$ cat config.mk
export PLATFORM = ihp-sg13g2
export DESIGN_NAME = mem_responder
export DESIGN_NICKNAME = d
export VERILOG_FILES = /design/src/rtl/mem_responder_pkg.sv /design/src/rtl/mem_responder.sv
export SDC_FILE = /design/constraint.sdc
export NUM_CORES = 1
export LEC_CHECK = 0
export BUFFER_PORTS_ARGS = -buffer_cell sg13g2_buf_2
export CORE_ASPECT_RATIO = 1.5
export CORE_MARGIN = 22
export CORE_UTILIZATION = 50
export DETAILED_ROUTE_END_ITERATION = 16
export HOLD_SLACK_MARGIN = 0.08
export MAX_ROUTING_LAYER = Metal4
export PLACE_DENSITY = 0.68
export SETUP_SLACK_MARGIN = 0.4
export SLEW_MARGIN = 10
export SYNTH_ARGS = -nofsm -noshare
export SYNTH_HDL_FRONTEND = slang
export SYNTH_SLANG_ARGS = --single-unit
$ cat constraint.sdc
create_clock -name clk -period 6.9 [get_ports clk]
set_clock_uncertainty 0.1 [all_clocks]
set_input_delay 0.345 -clock clk [delete_from_list [all_inputs] [get_ports clk]]
set_output_delay 0.345 -clock clk [all_outputs]
set_load 0.01 [all_outputs]
$ cat src/rtl/mem_responder_pkg.sv
// Shared defines for the small CPU and its program memory responder:
// memory geometry, responder FSM encodings and CPU opcode/state constants.
package mem_responder_pkg;

   localparam int MEM_DEPTH = 32;
   localparam int ADDR_W    = 5;
   localparam int DATA_W    = 8;

   // Responder FSM encodings
   localparam logic [1:0] ST_IDLE = 2'd0;
   localparam logic [1:0] ST_LOAD = 2'd1;
   localparam logic [1:0] ST_RUN  = 2'd2;

   // Last load pointer value; accepting a byte here ends the load
   localparam logic [ADDR_W-1:0] PTR_LAST = ADDR_W'(MEM_DEPTH - 1);

   // CPU opcodes (upper 3 bits of IR)
   localparam logic [2:0] OP_HLT = 3'd0;
   localparam logic [2:0] OP_SKZ = 3'd1;
   localparam logic [2:0] OP_ADD = 3'd2;
   localparam logic [2:0] OP_AND = 3'd3;
   localparam logic [2:0] OP_XOR = 3'd4;
   localparam logic [2:0] OP_LDA = 3'd5;
   localparam logic [2:0] OP_STO = 3'd6;
   localparam logic [2:0] OP_JMP = 3'd7;

   // CPU controller phase encodings
   localparam logic [2:0] CPU_INST_ADDR  = 3'd0;
   localparam logic [2:0] CPU_INST_FETCH = 3'd1;
   localparam logic [2:0] CPU_INST_LOAD  = 3'd2;
   localparam logic [2:0] CPU_IDLE       = 3'd3;
   localparam logic [2:0] CPU_OP_ADDR    = 3'd4;
   localparam logic [2:0] CPU_OP_FETCH   = 3'd5;
   localparam logic [2:0] CPU_ALU_OP     = 3'd6;
   localparam logic [2:0] CPU_STORE      = 3'd7;

endpackage

$ cat src/rtl/mem_responder.sv
// Program/data memory responder for the small CPU. A host streams a program
// in while the CPU is held in reset, then the CPU reads and writes the same
// 32 x 8 register array.
//
// state | meaning
// IDLE  | after reset; CPU held; decide between program load and run
// LOAD  | host bytes accepted into mem[ptr]; CPU held
// RUN   | CPU released; rd/wr serviced at addr
module mem_responder
   import mem_responder_pkg::*;
(
   input  logic              clk,
   input  logic              rst,
   input  logic [ADDR_W-1:0] addr,
   input  logic              rd,
   input  logic              wr,
   input  logic [DATA_W-1:0] data_in,
   output logic [DATA_W-1:0] data_out,
   input  logic              load_en,
   input  logic              load_valid,
   input  logic [DATA_W-1:0] load_data,
   output logic              load_ready,
   output logic              load_done,
   output logic              cpu_hold,
   output logic              err
);

   logic [1:0]        state;
   logic [1:0]        state_nxt;
   logic [ADDR_W-1:0] ptr;
   logic [DATA_W-1:0] mem [MEM_DEPTH];
   logic              enter_load;
   logic              load_exit;
   logic              load_wr;
   logic              run_wr;
   logic              run_rd;
   logic              proto_err;

   // Next-state decode; also flags load entry (pointer clear) and load exit
   always_comb begin
      state_nxt  = state;
      enter_load = 1'b0;
      load_exit  = 1'b0;
      case (state)
         ST_IDLE: begin
            if (load_en) begin
               state_nxt  = ST_LOAD;
               enter_load = 1'b1;
            end else begin
               state_nxt  = ST_RUN;
            end
         end
         ST_LOAD: begin
            if ((load_valid && (ptr == PTR_LAST)) || !load_en) begin
               state_nxt = ST_RUN;
               load_exit = 1'b1;
            end
         end
         ST_RUN: begin
            if (load_en) begin
               state_nxt  = ST_LOAD;
               enter_load = 1'b1;
            end
         end
         default: state_nxt = ST_IDLE;
      endcase
   end

   // A byte offered in the same cycle load_en drops is still accepted,
   // since load_ready is high for the whole LOAD state.
   assign load_wr    = (state == ST_LOAD) && load_valid;
   assign run_wr     = (state == ST_RUN) && wr;
   assign run_rd     = (state == ST_RUN) && rd && !wr;
   assign proto_err  = (rd && wr) || ((rd || wr) && (state != ST_RUN));
   assign load_ready = (state == ST_LOAD);
   assign cpu_hold   = (state != ST_RUN);

   // State register
   always_ff @(posedge clk or posedge rst) begin
      if (rst) begin
         state <= ST_IDLE;
      end else begin
         state <= state_nxt;
      end
   end

   // Load pointer: restarts at 0 on every entry into LOAD
   always_ff @(posedge clk or posedge rst) begin
      if (rst) begin
         ptr <= '0;
      end else if (enter_load) begin
         ptr <= '0;
      end else if (load_wr) begin
         ptr <= ptr + 1'b1;
      end
   end

   // Completion pulse lands in the first cycle after leaving LOAD
   always_ff @(posedge clk or posedge rst) begin
      if (rst) begin
         load_done <= 1'b0;
      end else begin
         load_done <= load_exit;
      end
   end

   // Sticky protocol error, cleared only by reset
   always_ff @(posedge clk or posedge rst) begin
      if (rst) begin
         err <= 1'b0;
      end else if (proto_err) begin
         err <= 1'b1;
      end
   end

   // Storage: reset wipes every word so an aborted load leaves nothing behind
   always_ff @(posedge clk or posedge rst) begin
      if (rst) begin
         for (int i = 0; i < MEM_DEPTH; i++) begin
            mem[i] <= '0;
         end
      end else if (load_wr) begin
         mem[ptr] <= load_data;
      end else if (run_wr) begin
         mem[addr] <= data_in;
      end
   end

   // Registered read port; holds on idle cycles and on writes
   always_ff @(posedge clk or posedge rst) begin
      if (rst) begin
         data_out <= '0;
      end else if (run_rd) begin
         data_out <= mem[addr];
      end
   end

endmodule

$ cat ihp-sg13g2_excerpts/config.mk
# From ihp-sg13g2/config.mk (excerpt)
# A value set with ?= is a default, which the design's own settings replace.
export DONT_USE_CELLS += \
sg13g2_lgcp_1 \
sg13g2_sighold \
sg13g2_slgcp_1 \
sg13g2_dfrbp_2
export CORE_MARGIN ?= 17.5
export PLACE_DENSITY ?= 0.65
export MIN_ROUTING_LAYER    ?= Metal2
export MAX_ROUTING_LAYER    ?= Metal5
$ cat ihp-sg13g2_excerpts/tech.lef
# From ihp-sg13g2/lef/sg13g2_tech.lef (excerpt)
LAYER Metal2
  TYPE ROUTING ;
  DIRECTION VERTICAL ;
  PITCH 0.48 ;
  WIDTH 0.20 ;
END Metal2
LAYER Metal3
  TYPE ROUTING ;
  DIRECTION HORIZONTAL ;
  PITCH 0.42 ;
  WIDTH 0.20 ;
END Metal3
LAYER Metal4
  TYPE ROUTING ;
  DIRECTION VERTICAL ;
  PITCH 0.48 ;
  WIDTH 0.20 ;
END Metal4
LAYER Metal5
  TYPE ROUTING ;
  DIRECTION HORIZONTAL ;
  PITCH 0.42 ;
  WIDTH 0.20 ;
END Metal5
# From ihp-sg13g2/lef/sg13g2_stdcell.lef (excerpt)
SITE CoreSite
  CLASS CORE ;
  SIZE 0.48 BY 3.78 ;
END CoreSite
$ cat ihp-sg13g2_excerpts/setRC.tcl
# From ihp-sg13g2/setRC.tcl (excerpt)
# kohm/um and pF/um, for estimates until the routed wires are extracted.
set_layer_rc -layer Metal2 -resistance 2.53519E-03 -capacitance 1.69121E-04
set_layer_rc -layer Metal3 -resistance 1.54329E-03 -capacitance 1.82832E-04
set_layer_rc -layer Metal4 -resistance 6.31424E-04 -capacitance 1.66454E-04
set_layer_rc -layer Metal5 -resistance 6.84051E-04 -capacitance 8.57431E-05
set_wire_rc -signal -resistance 2.07259E-03 -capacitance 1.73072E-04
set_wire_rc -clock -resistance 2.48603E-03 -capacitance 1.44812E-04
$ cat ihp-sg13g2_excerpts/cells.lib
/* An excerpt, not the whole library; the values are those that the flow read. Cells: for some kinds
   of gate, the type with the most total area after synthesis (run 1). Some cells of the worst setup
   path after synthesis (run 1) are included. Some of that path's arcs have their delay table, in
   full. Of an arc's conditions, only those that set its delay on the path are kept. The other
   tables are samples, cut to their first index points. Everything else is left out. */
/* ihp-sg13g2/lib/sg13g2_stdcell_typ_1p20V_25C.lib */
library (sg13g2_stdcell_typ_1p20V_25C) {
  delay_model : table_lookup;
  capacitive_load_unit (1,pf);
  leakage_power_unit : "1pW";
  time_unit : "1ns";
  voltage_unit : "1V";
  nom_temperature : 25;
  nom_voltage : 1.2;
  operating_conditions (sg13g2_stdcell_typ_1p20V_25C) {
    process : 1;
    temperature : 25;
    voltage : 1.2;
  }
  power_lut_template (POWER_7x7ds1) {
    variable_1 : input_transition_time;
    variable_2 : total_output_net_capacitance;
  }
  lu_table_template (TIMING_DELAY_7x7ds1) {
    variable_1 : input_net_transition;
    variable_2 : total_output_net_capacitance;
  }
  power_lut_template (passive_POWER_7x1ds1) {
    variable_1 : input_transition_time;
  }
  cell (sg13g2_a22oi_1) {
    area : 10.8486;
    cell_leakage_power : 138.865;
    pin (Y) {
      direction : "output";
      function : "!((A1*A2)+(B1*B2))";
      timing () {
        related_pin : "B2";
        timing_sense : negative_unate;
        timing_type : combinational;
        when : "(A1 * !A2)";
        cell_fall (TIMING_DELAY_7x7ds1) {
          index_1 ("0.0186, 0.0966, 0.174, 0.3294, 0.6408, 1.263, 2.5074");
          index_2 ("0.001, 0.0234, 0.039, 0.0648, 0.108, 0.18, 0.3");
          values ( \
            "0.0346027, 0.128508, 0.192537, 0.297978, 0.474808, 0.768829, 1.25867", \
            "0.0598503, 0.170419, 0.23514, 0.340913, 0.517417, 0.811947, 1.30177", \
            "0.0741788, 0.206527, 0.275347, 0.382694, 0.559502, 0.853616, 1.34394", \
            "0.0935818, 0.263053, 0.343488, 0.461037, 0.642365, 0.936887, 1.42612", \
            "0.1207, 0.346919, 0.449692, 0.590871, 0.795374, 1.10384, 1.59528", \
            "0.156251, 0.466003, 0.601299, 0.786018, 1.0386, 1.39681, 1.92503", \
            "0.202641, 0.623543, 0.812434, 1.06019, 1.39482, 1.84742, 2.47895" \
          );
        }
      }
      internal_power () {
        related_pin : "B2";
        rise_power (POWER_7x7ds1) {
          index_1 ("0.0186, 0.0966");
          index_2 ("0.001, 0.0234");
          values ( \
            "0.00281697, 0.00308297", \
            "0.0025287, 0.00283682" \
          );
        }
      }
    }
    pin (A1) {
      direction : "input";
      capacitance : 0.00310361;
      rise_capacitance : 0.00308057;
      fall_capacitance : 0.00312665;
    }
    pin (A2) {
      direction : "input";
      capacitance : 0.00309569;
      rise_capacitance : 0.00314706;
      fall_capacitance : 0.00304433;
    }
    pin (B1) {
      direction : "input";
      capacitance : 0.00303787;
      rise_capacitance : 0.00317505;
      fall_capacitance : 0.0029007;
    }
    pin (B2) {
      direction : "input";
      capacitance : 0.00301539;
      rise_capacitance : 0.00307879;
      fall_capacitance : 0.002952;
    }
  }
  cell (sg13g2_dfrbpq_1) {
    area : 48.9888;
    cell_leakage_power : 510.516;
    pin (Q) {
      direction : "output";
      function : "IQ";
    }
    pin (CLK) {
      direction : "input";
      capacitance : 0.00276968;
      rise_capacitance : 0.00296935;
      fall_capacitance : 0.00253673;
      internal_power () {
        rise_power (passive_POWER_7x1ds1) {
          index_1 ("0.0186, 0.0966");
          values ( \
            "0.0110468, 0.0106605" \
          );
        }
      }
    }
    pin (D) {
      direction : "input";
      capacitance : 0.00141962;
      rise_capacitance : 0.00140953;
      fall_capacitance : 0.00142972;
    }
    pin (RESET_B) {
      direction : "input";
      capacitance : 0.00508666;
      rise_capacitance : 0.00509659;
      fall_capacitance : 0.00507838;
    }
    ff (IQ,IQN) {
      clear : "RESET_B'";
      clocked_on : "CLK";
      next_state : "D";
    }
  }
  cell (sg13g2_mux2_1) {
    area : 18.144;
    pin (X) {
      direction : "output";
      function : "(!S*A0)+(S*A1)";
      timing () {
        related_pin : "S";
        timing_sense : negative_unate;
        timing_type : combinational;
        when : "(A0 * !A1)";
        cell_fall (TIMING_DELAY_7x7ds1) {
          index_1 ("0.0186, 0.0966, 0.174, 0.3294, 0.6408, 1.263, 2.5074");
          index_2 ("0.001, 0.0234, 0.039, 0.0648, 0.108, 0.18, 0.3");
          values ( \
            "0.138607, 0.204684, 0.240811, 0.299048, 0.395457, 0.555442, 0.821987", \
            "0.171992, 0.237997, 0.274246, 0.332492, 0.428918, 0.58914, 0.855724", \
            "0.193266, 0.259153, 0.295551, 0.353757, 0.450214, 0.610351, 0.876965", \
            "0.223782, 0.289763, 0.326061, 0.384371, 0.480781, 0.640974, 0.90745", \
            "0.268417, 0.334422, 0.370815, 0.429111, 0.525507, 0.685743, 0.952196", \
            "0.330238, 0.396961, 0.433315, 0.491585, 0.588106, 0.748273, 1.01484", \
            "0.412935, 0.481315, 0.517845, 0.576458, 0.672935, 0.833431, 1.0999" \
          );
        }
      }
    }
    pin (A0) {
      direction : "input";
      capacitance : 0.00278055;
      rise_capacitance : 0.00282301;
      fall_capacitance : 0.00273808;
    }
    pin (A1) {
      direction : "input";
      capacitance : 0.00288461;
      rise_capacitance : 0.0029269;
      fall_capacitance : 0.00284232;
    }
    pin (S) {
      direction : "input";
      capacitance : 0.00505031;
      rise_capacitance : 0.00509659;
      fall_capacitance : 0.00500403;
    }
  }
  cell (sg13g2_nand2_1) {
    area : 7.2576;
    cell_leakage_power : 81.2456;
    pin (Y) {
      direction : "output";
      function : "!(A*B)";
    }
    pin (A) {
      direction : "input";
      capacitance : 0.00288593;
      rise_capacitance : 0.00292764;
      fall_capacitance : 0.00284422;
    }
    pin (B) {
      direction : "input";
      capacitance : 0.00297812;
      rise_capacitance : 0.00309603;
      fall_capacitance : 0.0028602;
    }
  }
  cell (sg13g2_o21ai_1) {
    area : 9.072;
    cell_leakage_power : 126.64;
    pin (Y) {
      direction : "output";
      function : "!((A1+A2)*B1)";
    }
    pin (A1) {
      direction : "input";
      capacitance : 0.00337155;
      rise_capacitance : 0.00346418;
      fall_capacitance : 0.00327892;
    }
    pin (A2) {
      direction : "input";
      capacitance : 0.0033406;
      rise_capacitance : 0.00352754;
      fall_capacitance : 0.00315366;
    }
    pin (B1) {
      direction : "input";
      capacitance : 0.00320963;
      rise_capacitance : 0.00329962;
      fall_capacitance : 0.00311964;
    }
  }
}
### Word level (Yosys, flattened, before mapping)

Cells that the tools add are included.

| word-level totals | value |
|---|---|
| bits in registers | 273 |
| input bits | 27 |
| output and inout bits | 12 |
| logic and storage cells | 90 |

| cells by class | value |
|---|---|
| add/subtract/negate cells | 1 |
| order comparisons | 4 |
| equality and inequality tests | 6 |
| multiplexer cells | 21 |
| bitwise logic cells | 2 |
| reduce and logical (&&, ||, !) cells | 19 |

Operator list:

| operator | count |
|---|---|
| $bwmux 256 | 2 |
| $mux 256 | 2 |
| $demux 8 s5 | 2 |
| $bmux 8 s5 | 1 |
| $mux 8 | 4 |
| $ge 6x6->1 const B | 2 |
| $lt 6x1->1 const B | 2 |
| $not 5->6 | 2 |
| $mux 5 | 2 |
| $logic_and 1x1->1 | 9 |
| $mux 2 | 3 |
| $pmux 2 s3 | 1 |
| $add 5x1->5 const B | 1 |
| $eq 5x5->1 const B | 1 |
| $mux 1 | 4 |
| $ne 2x2->1 const B | 2 |
| $reduce_bool 2->1 | 2 |
| $logic_or 1x1->1 | 3 |
| $eq 2x1->1 const B | 1 |
| $eq 2x2->1 const B | 1 |
| $logic_not 1->1 | 2 |
| $logic_not 2->1 | 1 |
| $ne 2x1->1 const B | 1 |
| $reduce_and 2->1 | 1 |
| $reduce_or 2->1 | 1 |

### Depth between registers and ports, before layout

Gate-level depths: netlist (run 1).

| depth | value |
|---|---|
| depth in word-level cells | 8 |
| mapped depth | 11 |
| depth with buffers taken out | 6 |

### Least setup slack after synthesis (run 1)

OpenSTA, ideal clock, no wires.

| path | value |
|---|---|
| path type | input-to-reg |
| start | input port addr[1] |
| end | register data_out[4] |
| setup time | 0.130 ns |
| arrival | 1.235 ns |
| required time | 6.670 ns |
| setup slack | 5.435 ns |
| stages | 6 |
| path buffers | 2 |
| path through | buf_8 > buf_1 > mux2_1 > mux4_1 > a221oi_1 > a22oi_1 |

| between the ends | value |
|---|---|
| cells in the longest elaborated chain, start to end | 4 |

RTL lines:

| element | RTL line | RTL |
|---|---|---|
| start, declared | mem_responder.sv:14 | `input logic [ADDR_W-1:0] addr,` |
| $not 5->6 (implied by the code) | mem_responder.sv:134 | `data_out <= mem[addr];` |
| $bmux 8 s5 | mem_responder.sv:134 |  |
| $mux 8 (implied by the code) (2 in series) | mem_responder.sv:134 |  |
| end signal, assigned | mem_responder.sv:134 |  |
| end, declared | mem_responder.sv:18 | `output logic [DATA_W-1:0] data_out,` |

No other way between the ends. The select of a mux whose other input is x is not followed.
A chain may end at the register's enable or synchronous reset.

### Worst setup path in the final report (run 1)

| path | value |
|---|---|
| start | input port addr[0] |
| end | register data_out[1] |

Same word-level chain as after synthesis.

### Cells and area after synthesis (run 1), for the excerpt's cell types

Instances and area:

| cell | count | total area (sq um) |
|---|---|---|
| dfrbpq_1 | 273 | 13373.9 |
| a22oi_1 | 311 | 3373.9 |
| o21ai_1 | 272 | 2467.6 |
| nand2_1 | 269 | 1952.3 |
| mux2_1 | 40 | 725.8 |
| other types (28) | 452 | 6308.7 |
| total | 1617 | 28202.2 |

### Slew, load and delay along the worst setup path after synthesis (run 1)

OpenSTA, ideal clock, no wires.

| launch | value |
|---|---|
| path type | input-to-reg |
| input arrival | 0.3450 ns |

Arcs:

| cell | pins | edges | input slew (ns) | fanout | load capacitance (pF) | arc delay (ns) |
|---|---|---|---|---|---|---|
| buf_8 | A->X | rise->rise | 0.0000 | 10 | 0.0313 | 0.0587 |
| buf_1 | A->X | rise->rise | 0.0282 | 10 | 0.0604 | 0.2228 |
| mux2_1 | S->X | rise->fall | 0.2532 | 1 | 0.0028 | 0.2141 |
| mux4_1 | A3->X | fall->fall | 0.0348 | 1 | 0.0030 | 0.1851 |
| a221oi_1 | A2->Y | fall->rise | 0.0389 | 1 | 0.0031 | 0.1450 |
| a22oi_1 | B2->Y | rise->fall | 0.1105 | 1 | 0.0014 | 0.0646 |

| end of the path | value |
|---|---|
| arrival | 1.2354 ns |
| required time | 6.6699 ns |
| setup slack | 5.4345 ns |

==> results of run 1 <==
## metrics by stage
step                  util  power, mW  cell area, um^2  std cells
global placement    0.5082      2.477            28240       1752
finish              0.5491      4.031            30510       1803
floorplan                -      2.415            28210       1617
CTS                 0.5491      4.024            30510       1803
global route        0.5491      4.102            30510       1803
detailed placement  0.5082      2.481            28240       1752
## registers in the layout (all words and copies together) (netlist names)
name,count
load_done,1
data_out,8
err,1
mem,256
ptr,5
state,2
## power by group
part | switching [mW] | total [mW] | internal, mW
clock | 0.511 | 1.57 | 1.05
sequential | 0.0196 | 2.21 | 2.19
combinational | 0.168 | 0.257 | 0.0896
## how the worst min path moves through the flow
stage | from | end | slack (ns) | cells after the start
after floorplan | mem[142] | mem[142] | 0.16 | 2
after global placement | mem[142] | mem[142] | 0.17 | 2
after detailed placement | mem[14] | mem[14] | 0.17 | 2
after CTS | load_en | state[0] | 0.12 | 3
after global routing | load_en | state[0] | 0.14 | 3
final | load_en | state[0] | 0.16 | 3
## layer usage
metal	share of wire	wire (um)	up-vias
Metal1	-	-	6535
Metal2	0.49	34400	6828
Metal3	0.39	27380	963
Metal4	0.12	8336	0
Metal5	0	0	-
## cells by family after synthesis
kind of cell,after synthesis
xor+xnor,4
compound gates,603
simple gates,441
mux,86
buf+inv,210
flops,273
## tightest hold or removal path, cell delays in order
cell	delay [ns]
buf_2	0.07
inv_1	0.04
a21oi_1	0.03
## cell usage after synthesis (all sizes together)
master | instances | area (um^2)
a21oi | 5 | 50.80
nand3b | 2 | 25.40
mux4 | 46 | 1753
nand2 | 276 | 2028
nand2b | 23 | 241.3
buf | 187 | 2380
mux2 | 40 | 725.8
a21o | 4 | 50.80
a221oi | 11 | 159.7
o21ai | 272 | 2468
and4 | 1 | 14.52
inv | 23 | 125.2
nor2b | 16 | 159.7
nor3 | 7 | 92.53
dfrbpq | 273 | 13370
nor2 | 79 | 780.2
xnor2 | 2 | 29.03
and2 | 24 | 217.7
nand3 | 3 | 27.22
or2 | 7 | 63.50
xor2 | 2 | 29.03
nor4 | 3 | 32.66
a22oi | 311 | 3374
## layout make-up
cell class,instances,area [um^2]
fill,3010,25060
sequential,273,13370
multi-input combinational,1134,12330
timing repair buffer,322,2406
clock buffer,50,2268
inverter,23,125.2
clock inverter,1,5.443
==> flow_summary.json, run 1 <==
{
  "max_freq_mhz": 437.5,
  "grtUsagemetal2": 0.3048,
  "htree_num_levels": 3,
  "grt_max_degree": 9,
  "detail_route.wl_per_cell_um": 38.89,
  "vias": 14330,
  "post_drt_via_cell_ratio": 7.946,
  "clockBufferDepth": 3,
  "postRouteAntennaNets": 0,
  "yosys.area_share.simple": 0.1306,
  "worst_ep_arrival_time_ns": 2.33,
  "setup.worst_path.class": "input port to flop",
  "synthMuxAreaShare": 0.08788,
  "whs_ns": 0.1597,
  "tightest_slew_ns": 0.7206,
  "setup_ws_ns": 4.614,
  "cp_cell_sequence": "buf_2, buf_1, buf_1, buf_1, buf_1, buf_1, mux4_1, mux2_1, a221oi_1, a22oi_1",
  "antenna_cells": 0,
  "tns_ns": 0,
  "top_usage_layer": "Metal2",
  "report.final.slew_viol_count": 0,
  "totalWireLength_mm": 70.12,
  "synthToLayoutAreaGrowth_pct": 8.148,
  "grt_pass1_vias": 13510,
  "drtIter0Drc": 1502,
  "critPathMostFrequentCell": "buf_1",
  "slew_headroom": 0.7126,
  "postCtsSetupBuffers": 0,
  "rsz0062_at_grt": "false",
  "synth_compound_area_frac": 0.2164,
  "remaining_drc_errors": 0,
  "cts_resized": 0,
  "start_util": 0.5077,
  "p_leak_nw": 1738,
  "path_delay_family": "buffers and inverters",
  "ys_seq_area_frac": 0.4742,
  "final_cell_mix": "a22oi_1 (311), buf_1 (284), dfrbpq_1 (273), o21ai_1 (272), nand2_1 (269)",
  "cts.sinks": 273,
  "gp_congestion": 0.6775,
  "cts_made_buffers": 44,
  "synth_xor_area_frac": 0.002059,
  "design.core.area_um2": 55570,
  "io_pins": 39,
  "crit_end": "data_out[1]",
  "grt_use_metal4": 0.01677,
  "grt_pass1_wl_mm": 103.2,
  "syn_nets": 1644,
  "synth_comb_area_leader": "compound AO/OA/AOI/OAI gates",
  "worst-path-stages": 10,
  "drt_pass1_iterations": 5,
  "layout_commonest_cell": "a22oi_1",
  "synth_cell_type_count": 33,
  "ctsHoldBuffers": 0,
  "r2r-end": "mem[227]",
  "rr_worst_depth": 8,
  "ff2ff_setup_slack_ns": 4.71,
  "avgSynthCellArea_um2": 17.45,
  "die_y_um": 334.9,
  "start_kind": "input port",
  "finalSetupViolCount": 0,
  "dieArea_um2": 79700,
  "root_buffer": "buf_16",
  "path_buf_inv": 6,
  "rows": 76,
  "dp_hpwl_mm": 54.10,
  "timing.rr.start": "state[0]",
  "power_density_nw_per_um2": 132.1,
  "syn_inst": 1617,
  "fin_crit_ns": 2.286,
  "post-place-ws_ns": 4.380,
  "antenna_found_initial": 0,
  "worstHoldPathType": "input port to flop",
  "synth_area_um2": 28210,
  "drv_fanout": 0,
  "vdd.ir_drop.worst_mv": 3.995,
  "status": "completed",
  "timing.final.crit_share": 0.3313,
  "numPortBuffers": 38,
  "worst-path-max-fanout": 8,
  "use_metal3": 0.1531,
  "cap_violations": 0,
  "crit_slowest_cell": "buf_1",
  "drive_above_1_share": 0.09262,
  "die_x_um": 238.0,
  "grt_overflow": 0,
  "clock_latency_ns": 0.27,
  "cp.required_ns": 6.94,
  "finalHoldViolCount": 0,
  "cts_tree": "done",
  "worst_setup_path_end_kind": "flop",
  "nNetsFinal": 1825,
  "synth-seq-cells": 273,
  "cp-startpoint": "addr[0]",
  "grt.total_usage": 0.1578,
  "ys_warn_count": 1,
  "slowest_delay_ns": 0.34,
  "taps": 0,
  "path_clk_slew_ns": 0.03
}
Note: power is estimated with default switching activity, not from simulation.
==> run 2, diff against run 1 <==
--- a/config.mk
+++ b/config.mk
@@ -12,7 +12,7 @@
 export DETAILED_ROUTE_END_ITERATION = 16
 export HOLD_SLACK_MARGIN = 0.08
 export MAX_ROUTING_LAYER = Metal4
-export PLACE_DENSITY = 0.68
+export PLACE_DENSITY = 0.71
 export SETUP_SLACK_MARGIN = 0.4
 export SLEW_MARGIN = 10
 export SYNTH_ARGS = -nofsm -noshare
==> constraint.sdc (replaced) <==
create_clock -name clk -period 2 [get_ports clk]
set_clock_uncertainty 0.1 [all_clocks]
set_input_delay 0.1 -clock clk [delete_from_list [all_inputs] [get_ports clk]]
set_output_delay 0.1 -clock clk [all_outputs]
set_load 0.01 [all_outputs]
==> run 2 against run 1 <==
Effect of this change: global-route usage up 0.088 points; total power rose to 3.5 times the previous value; sequential share of layout area down 1.7 points; critical path type is now flop to flop; highest routed layer unchanged.
==> flow_summary.json, run 2 (synthesis gave the netlist of run 1 again) <==
{
  "tightest_slew_ns": 0.3721,
  "status": "completed",
  "cp.required_ns": 2.03,
  "max_freq_mhz": 649.6,
  "critPathMostFrequentCell": "buf_2",
  "antenna_found_initial": 0,
  "dp.cells": 1800,
  "drt_pass1_iterations": 5,
  "drtIter0Drc": 1641,
  "start_kind": "flop",
  "finalHoldViolCount": 0,
  "worst_setup_path_end_kind": "flop",
  "die_x_um": 238.0,
  "remaining_drc_errors": 0,
  "grt_pass1_wl_mm": 104.6,
  "final-instance-count-excl-fill": 1894,
  "die_y_um": 334.9,
  "power_density_nw_per_um2": 439.7,
  "io_pins": 39,
  "final_cell_mix": "a22oi_1 (311), buf_1 (280), o21ai_1 (272), dfrbpq_1 (272), nand2_1 (268)",
  "slew_headroom": 0.8516,
  "report.final.slew_viol_count": 0,
  "drive_above_1_share": 0.1420,
  "grt_max_degree": 9,
  "setup.worst_path.class": "flop to flop",
  "finalSetupViolCount": 0,
  "vdd.ir_drop.worst_mv": 22.59,
  "path_clk_slew_ns": 0.03,
  "clock_latency_ns": 0.27,
  "dieArea_um2": 79700,
  "grt.total_usage": 0.1586,
  "largest_reg_flops": 256,
  "detail_route.wl_per_cell_um": 37.43,
  "path_delay_family": "buffers and inverters",
  "rsz0062_at_grt": "false",
  "post_drt_via_cell_ratio": 7.806,
  "whs_ns": 0.1153,
  "grt_pass1_vias": 13780,
  "vias": 14790,
  "cts_tree": "done",
  "gp_congestion": 0.6782,
  "cp_cell_sequence": "nor2b_2, and2_2, buf_2, buf_1, a22oi_1, buf_2, o21ai_1",
  "clockBufferDepth": 3,
  "totalWireLength_mm": 70.89,
  "htree_num_levels": 3,
  "layout_commonest_cell": "a22oi_1",
  "worst_ep_arrival_time_ns": 1.57,
  "numPortBuffers": 38,
  "worstHoldPathType": "input port to flop",
  "timing.final.crit_share": 0.7697,
  "design.core.area_um2": 55570,
  "nNetsFinal": 1916,
  "reg_top3": "mem: 256 flops, data_out: 8 flops, ptr: 5 flops",
  "antenna_cells": 0,
  "fin_crit_ns": 1.539,
  "crit_slowest_cell": "dfrbpq_2",
  "setup_ws_ns": 0.4606,
  "cts.sinks": 273,
  "cts_made_buffers": 44,
  "taps": 0,
  "postRouteAntennaNets": 0,
  "tns_ns": 0,
  "post-place-ws_ns": 0.2374,
  "rows": 76,
  "utilization": 0.5710,
  "grt_overflow": 0,
  "drv_fanout": 0,
  "root_buffer": "buf_16",
  "worst-path-max-fanout": 8,
  "slowest_delay_ns": 0.20,
  "dp_hpwl_mm": 54.35,
  "regMostFlops": "mem",
  "path_buf_inv": 3,
  "synthToLayoutAreaGrowth_pct": 12.47,
  "p_leak_nw": 1691,
  "start_util": 0.5077,
  "cap_violations": 0
}
## run 2: cell count changes in the layout (fill, tap and decap cells not counted), sizes merged
cell,previous run,this run
dlygate4sd3,0,14
buf,372,449
## run 2: layer usage
layer / GRT usage / wire (um)
Metal5: - / 0
Metal3: 0.1540 / 27850
Metal4: 0.02028 / 8688
Metal2: 0.3030 / 34350
## run 2: report_power, final
part	internal [mW]	switching, mW
clock network	3.63	1.74
registers	7.55	0.0548
logic	0.376	0.599
## run 2: worst register-to-register path: stages (launching register included)
cell and delay, ns:
dfrbpq_2 0.20, nor2b_2 0.13, and2_2 0.19, buf_2 0.17
buf_1 0.16, a22oi_1 0.16, buf_2 0.16, o21ai_1 0.13
## run 2: repair_timing
action | 4_1_cts | 5_1_grt
pin swaps | 5 | 9
cloned | 0 | 0
hold buffers | 13 | 1
setup endpoints to repair | 204 | 237
gates resized for setup | 19 | 39
setup buffers | 7 | 22
hold endpoints to repair | 14 | 1
## run 2: final timing paths
kind,start,endpoint,slack [ns],cells after the start
min,data_in[0],mem[8],0.12,4
max in group asynchronous,rst,mem[144],0.74,6
max,state[0],mem[168],0.46,7
min in group asynchronous,rst,mem[53],0.49,4
min reg2reg,mem[176],mem[176],0.18,2
max reg2reg,state[0],mem[168],0.46,7
## run 2: stage by stage
step | power (mW) | area (um^2)
after global placement | 8.557 | 28790
after floorplan | 8.237 | 28230
after CTS | 13.90 | 31390
after global routing | 14.21 | 31730
after detailed placement | 8.573 | 28790
final | 13.95 | 31730
## run 2: final cells by class
| type | instances | area [um^2] |
|---|---|---|
| Fill cell | 2899 | 23840 |
| Sequential cell | 273 | 13380 |
| Multi-Input combinational cell | 1134 | 12390 |
| Timing Repair Buffer | 413 | 3560 |
| Clock buffer | 50 | 2268 |
| Inverter | 23 | 137.9 |
| Clock inverter | 1 | 5.443 |
==> run 3, diff against run 2 <==
--- a/config.mk
+++ b/config.mk
@@ -12,7 +12,7 @@
 export DETAILED_ROUTE_END_ITERATION = 16
 export HOLD_SLACK_MARGIN = 0.08
 export MAX_ROUTING_LAYER = Metal4
-export PLACE_DENSITY = 0.71
+export PLACE_DENSITY = 0.68
 export SETUP_SLACK_MARGIN = 0.4
 export SLEW_MARGIN = 10
 export SYNTH_ARGS = -nofsm -noshare
==> constraint.sdc (replaced) <==
create_clock -name clk -period 1.5 [get_ports clk]
set_clock_uncertainty 0.1 [all_clocks]
set_input_delay 0.075 -clock clk [delete_from_list [all_inputs] [get_ports clk]]
set_output_delay 0.075 -clock clk [all_outputs]
set_load 0.01 [all_outputs]
==> run 3 against run 2 <==
Effect of this change: combinational power increased by 82%; final cell count increased by 7.6%; total power increased by 37%; critical path type unchanged; largest power group unchanged.
==> flow_summary.json, run 3 (synthesis gave the netlist of run 1 again) <==
{
  "grt_pass1_vias": 14240,
  "final-instance-count-excl-fill": 2037,
  "status": "completed",
  "vdd.ir_drop.worst_mv": 26.02,
  "vias": 15780,
  "drive_above_1_share": 0.2641,
  "setup_ws_ns": 0.09736,
  "fin_crit_ns": 1.403,
  "clockBufferDepth": 3,
  "drv_fanout": 0,
  "dr_wl_metal4_mm": 11.74,
  "io_pins": 39,
  "numPortBuffers": 38,
  "critPathMostFrequentCell": "buf_1",
  "die_x_um": 238.0,
  "p_leak_nw": 1559,
  "antenna_found_initial": 0,
  "cts_made_buffers": 44,
  "rows": 76,
  "tns_ns": 0,
  "max_freq_mhz": 712.9,
  "remaining_drc_errors": 0,
  "finalHoldViolCount": 0,
  "timing.final.crit_share": 0.9351,
  "reg_top3": "mem: 256 flops, data_out: 8 flops, ptr: 5 flops",
  "path_clk_slew_ns": 0.03,
  "worst-path-max-fanout": 8,
  "tightest_slew_ns": 0.3467,
  "dp_hpwl_mm": 55.68,
  "antenna_cells": 0,
  "dp.cells": 1856,
  "gp_congestion": 0.6529,
  "metal3_length_mm": 29.83,
  "largest_reg_flops": 256,
  "worst_setup_path_end_kind": "flop",
  "slowest_delay_ns": 0.25,
  "post-place-ws_ns": -0.1798,
  "nNetsFinal": 2059,
  "start_util": 0.5077,
  "die_y_um": 334.9,
  "cap_violations": 0,
  "grt_max_degree": 9,
  "rsz0062_at_grt": "true",
  "slew_headroom": 0.8617,
  "synthToLayoutAreaGrowth_pct": 28.35,
  "wl_metal2_mm": 36.40,
  "cp_cell_sequence": "nand3_1, buf_1, nor2_2, buf_1, a22oi_1, o21ai_1",
  "final_cell_mix": "a22oi_1 (311), o21ai_1 (272), dfrbpq_1 (268), buf_1 (218), nand2_1 (212)",
  "start_kind": "flop",
  "drt_pass1_iterations": 5,
  "crit_slowest_cell": "dfrbpq_2",
  "grt.total_usage": 0.1670,
  "worst_ep_arrival_time_ns": 1.43,
  "totalWireLength_mm": 77.96,
  "cts_tree": "done",
  "power_density_nw_per_um2": 528.4,
  "root_buffer": "buf_16",
  "whs_ns": 0.1261,
  "setup.worst_path.class": "flop to flop",
  "design.core.area_um2": 55570,
  "regMostFlops": "mem",
  "postRouteAntennaNets": 0,
  "taps": 0,
  "finalSetupViolCount": 0,
  "clock_latency_ns": 0.27,
  "layout_commonest_cell": "a22oi_1",
  "cp.required_ns": 1.53,
  "report.final.slew_viol_count": 0,
  "grt_overflow": 0,
  "dieArea_um2": 79700,
  "detail_route.wl_per_cell_um": 38.27,
  "worstHoldPathType": "input port to flop",
  "post_drt_via_cell_ratio": 7.746,
  "cts.sinks": 273,
  "grt_pass1_wl_mm": 109.6,
  "drtIter0Drc": 1685,
  "htree_num_levels": 3
}
[run 3: cell count changes in the layout (fill, tap and decap cells not counted), sizes merged]
cell	delta
buf	+144
dlygate4sd3	-1
[run 3: final timing paths]
kind	startpoint	endpoint	slack [ns]	depth (start not counted)
min in group asynchronous	rst	mem[83]	0.40	4
worst max register to register	ptr[4]	mem[17]	0.1	6
worst min register to register	mem[209]	mem[209]	0.18	2
max in group asynchronous	rst	mem[77]	0.41	6
worst max-delay path	ptr[4]	mem[17]	0.1	6
worst min-delay path	data_in[7]	mem[15]	0.13	4
[run 3: per-layer routing]
metal	global-route usage	part of all wire	up-vias
Metal1	-	-	7024
Metal2	0.3178	0.47	7393
Metal3	0.1648	0.38	1362
Metal4	0.01891	0.15	0
Metal5	-	0	-
[run 3: power by group]
part / total (mW) / switching, mW / internal, mW
clock network: 7.21 / 2.37 / 4.85
logic: 1.77 / 0.901 / 0.868
registers: 10.2 / 0.0872 / 10.1
total: 19.1 / 3.35 / 15.8
[run 3: critical path, delay by kind of cell (launching register included)]
kind                   cells  cell delay [ns]
and+or+nand+nor            2             0.29
AOI/OAI and AO/OA          2             0.25
buffers and inverters      2             0.37
DFF                        1             0.25
[run 3: area by class of cell]
class	instances	area, um^2
clock buffer	50	2268
clock inverter	1	5.443
fill	2480	19360
inverter	23	137.9
multi-input combinational	1134	12610
sequential	273	13380
timing repair buffer	556	7804
[run 3: repair_timing]
action	CTS	global route
hold endpoints to repair	22	3
setup buffers	65	52
hold buffers	12	1
setup endpoints to repair	270	280
pin swaps	65	111
gates resized for setup	199	244
[run 3: stage by stage]
stage / total power, mW / cell area, um^2 / utilization
after global placement: 11.55 / 29850 / 0.5372
after floorplan: 11.00 / 28410 / -
after detailed placement: 11.58 / 29860 / 0.5374
after CTS: 18.84 / 34040 / 0.6125
after global routing: 19.45 / 36210 / 0.6516
final: 19.14 / 36210 / 0.6516
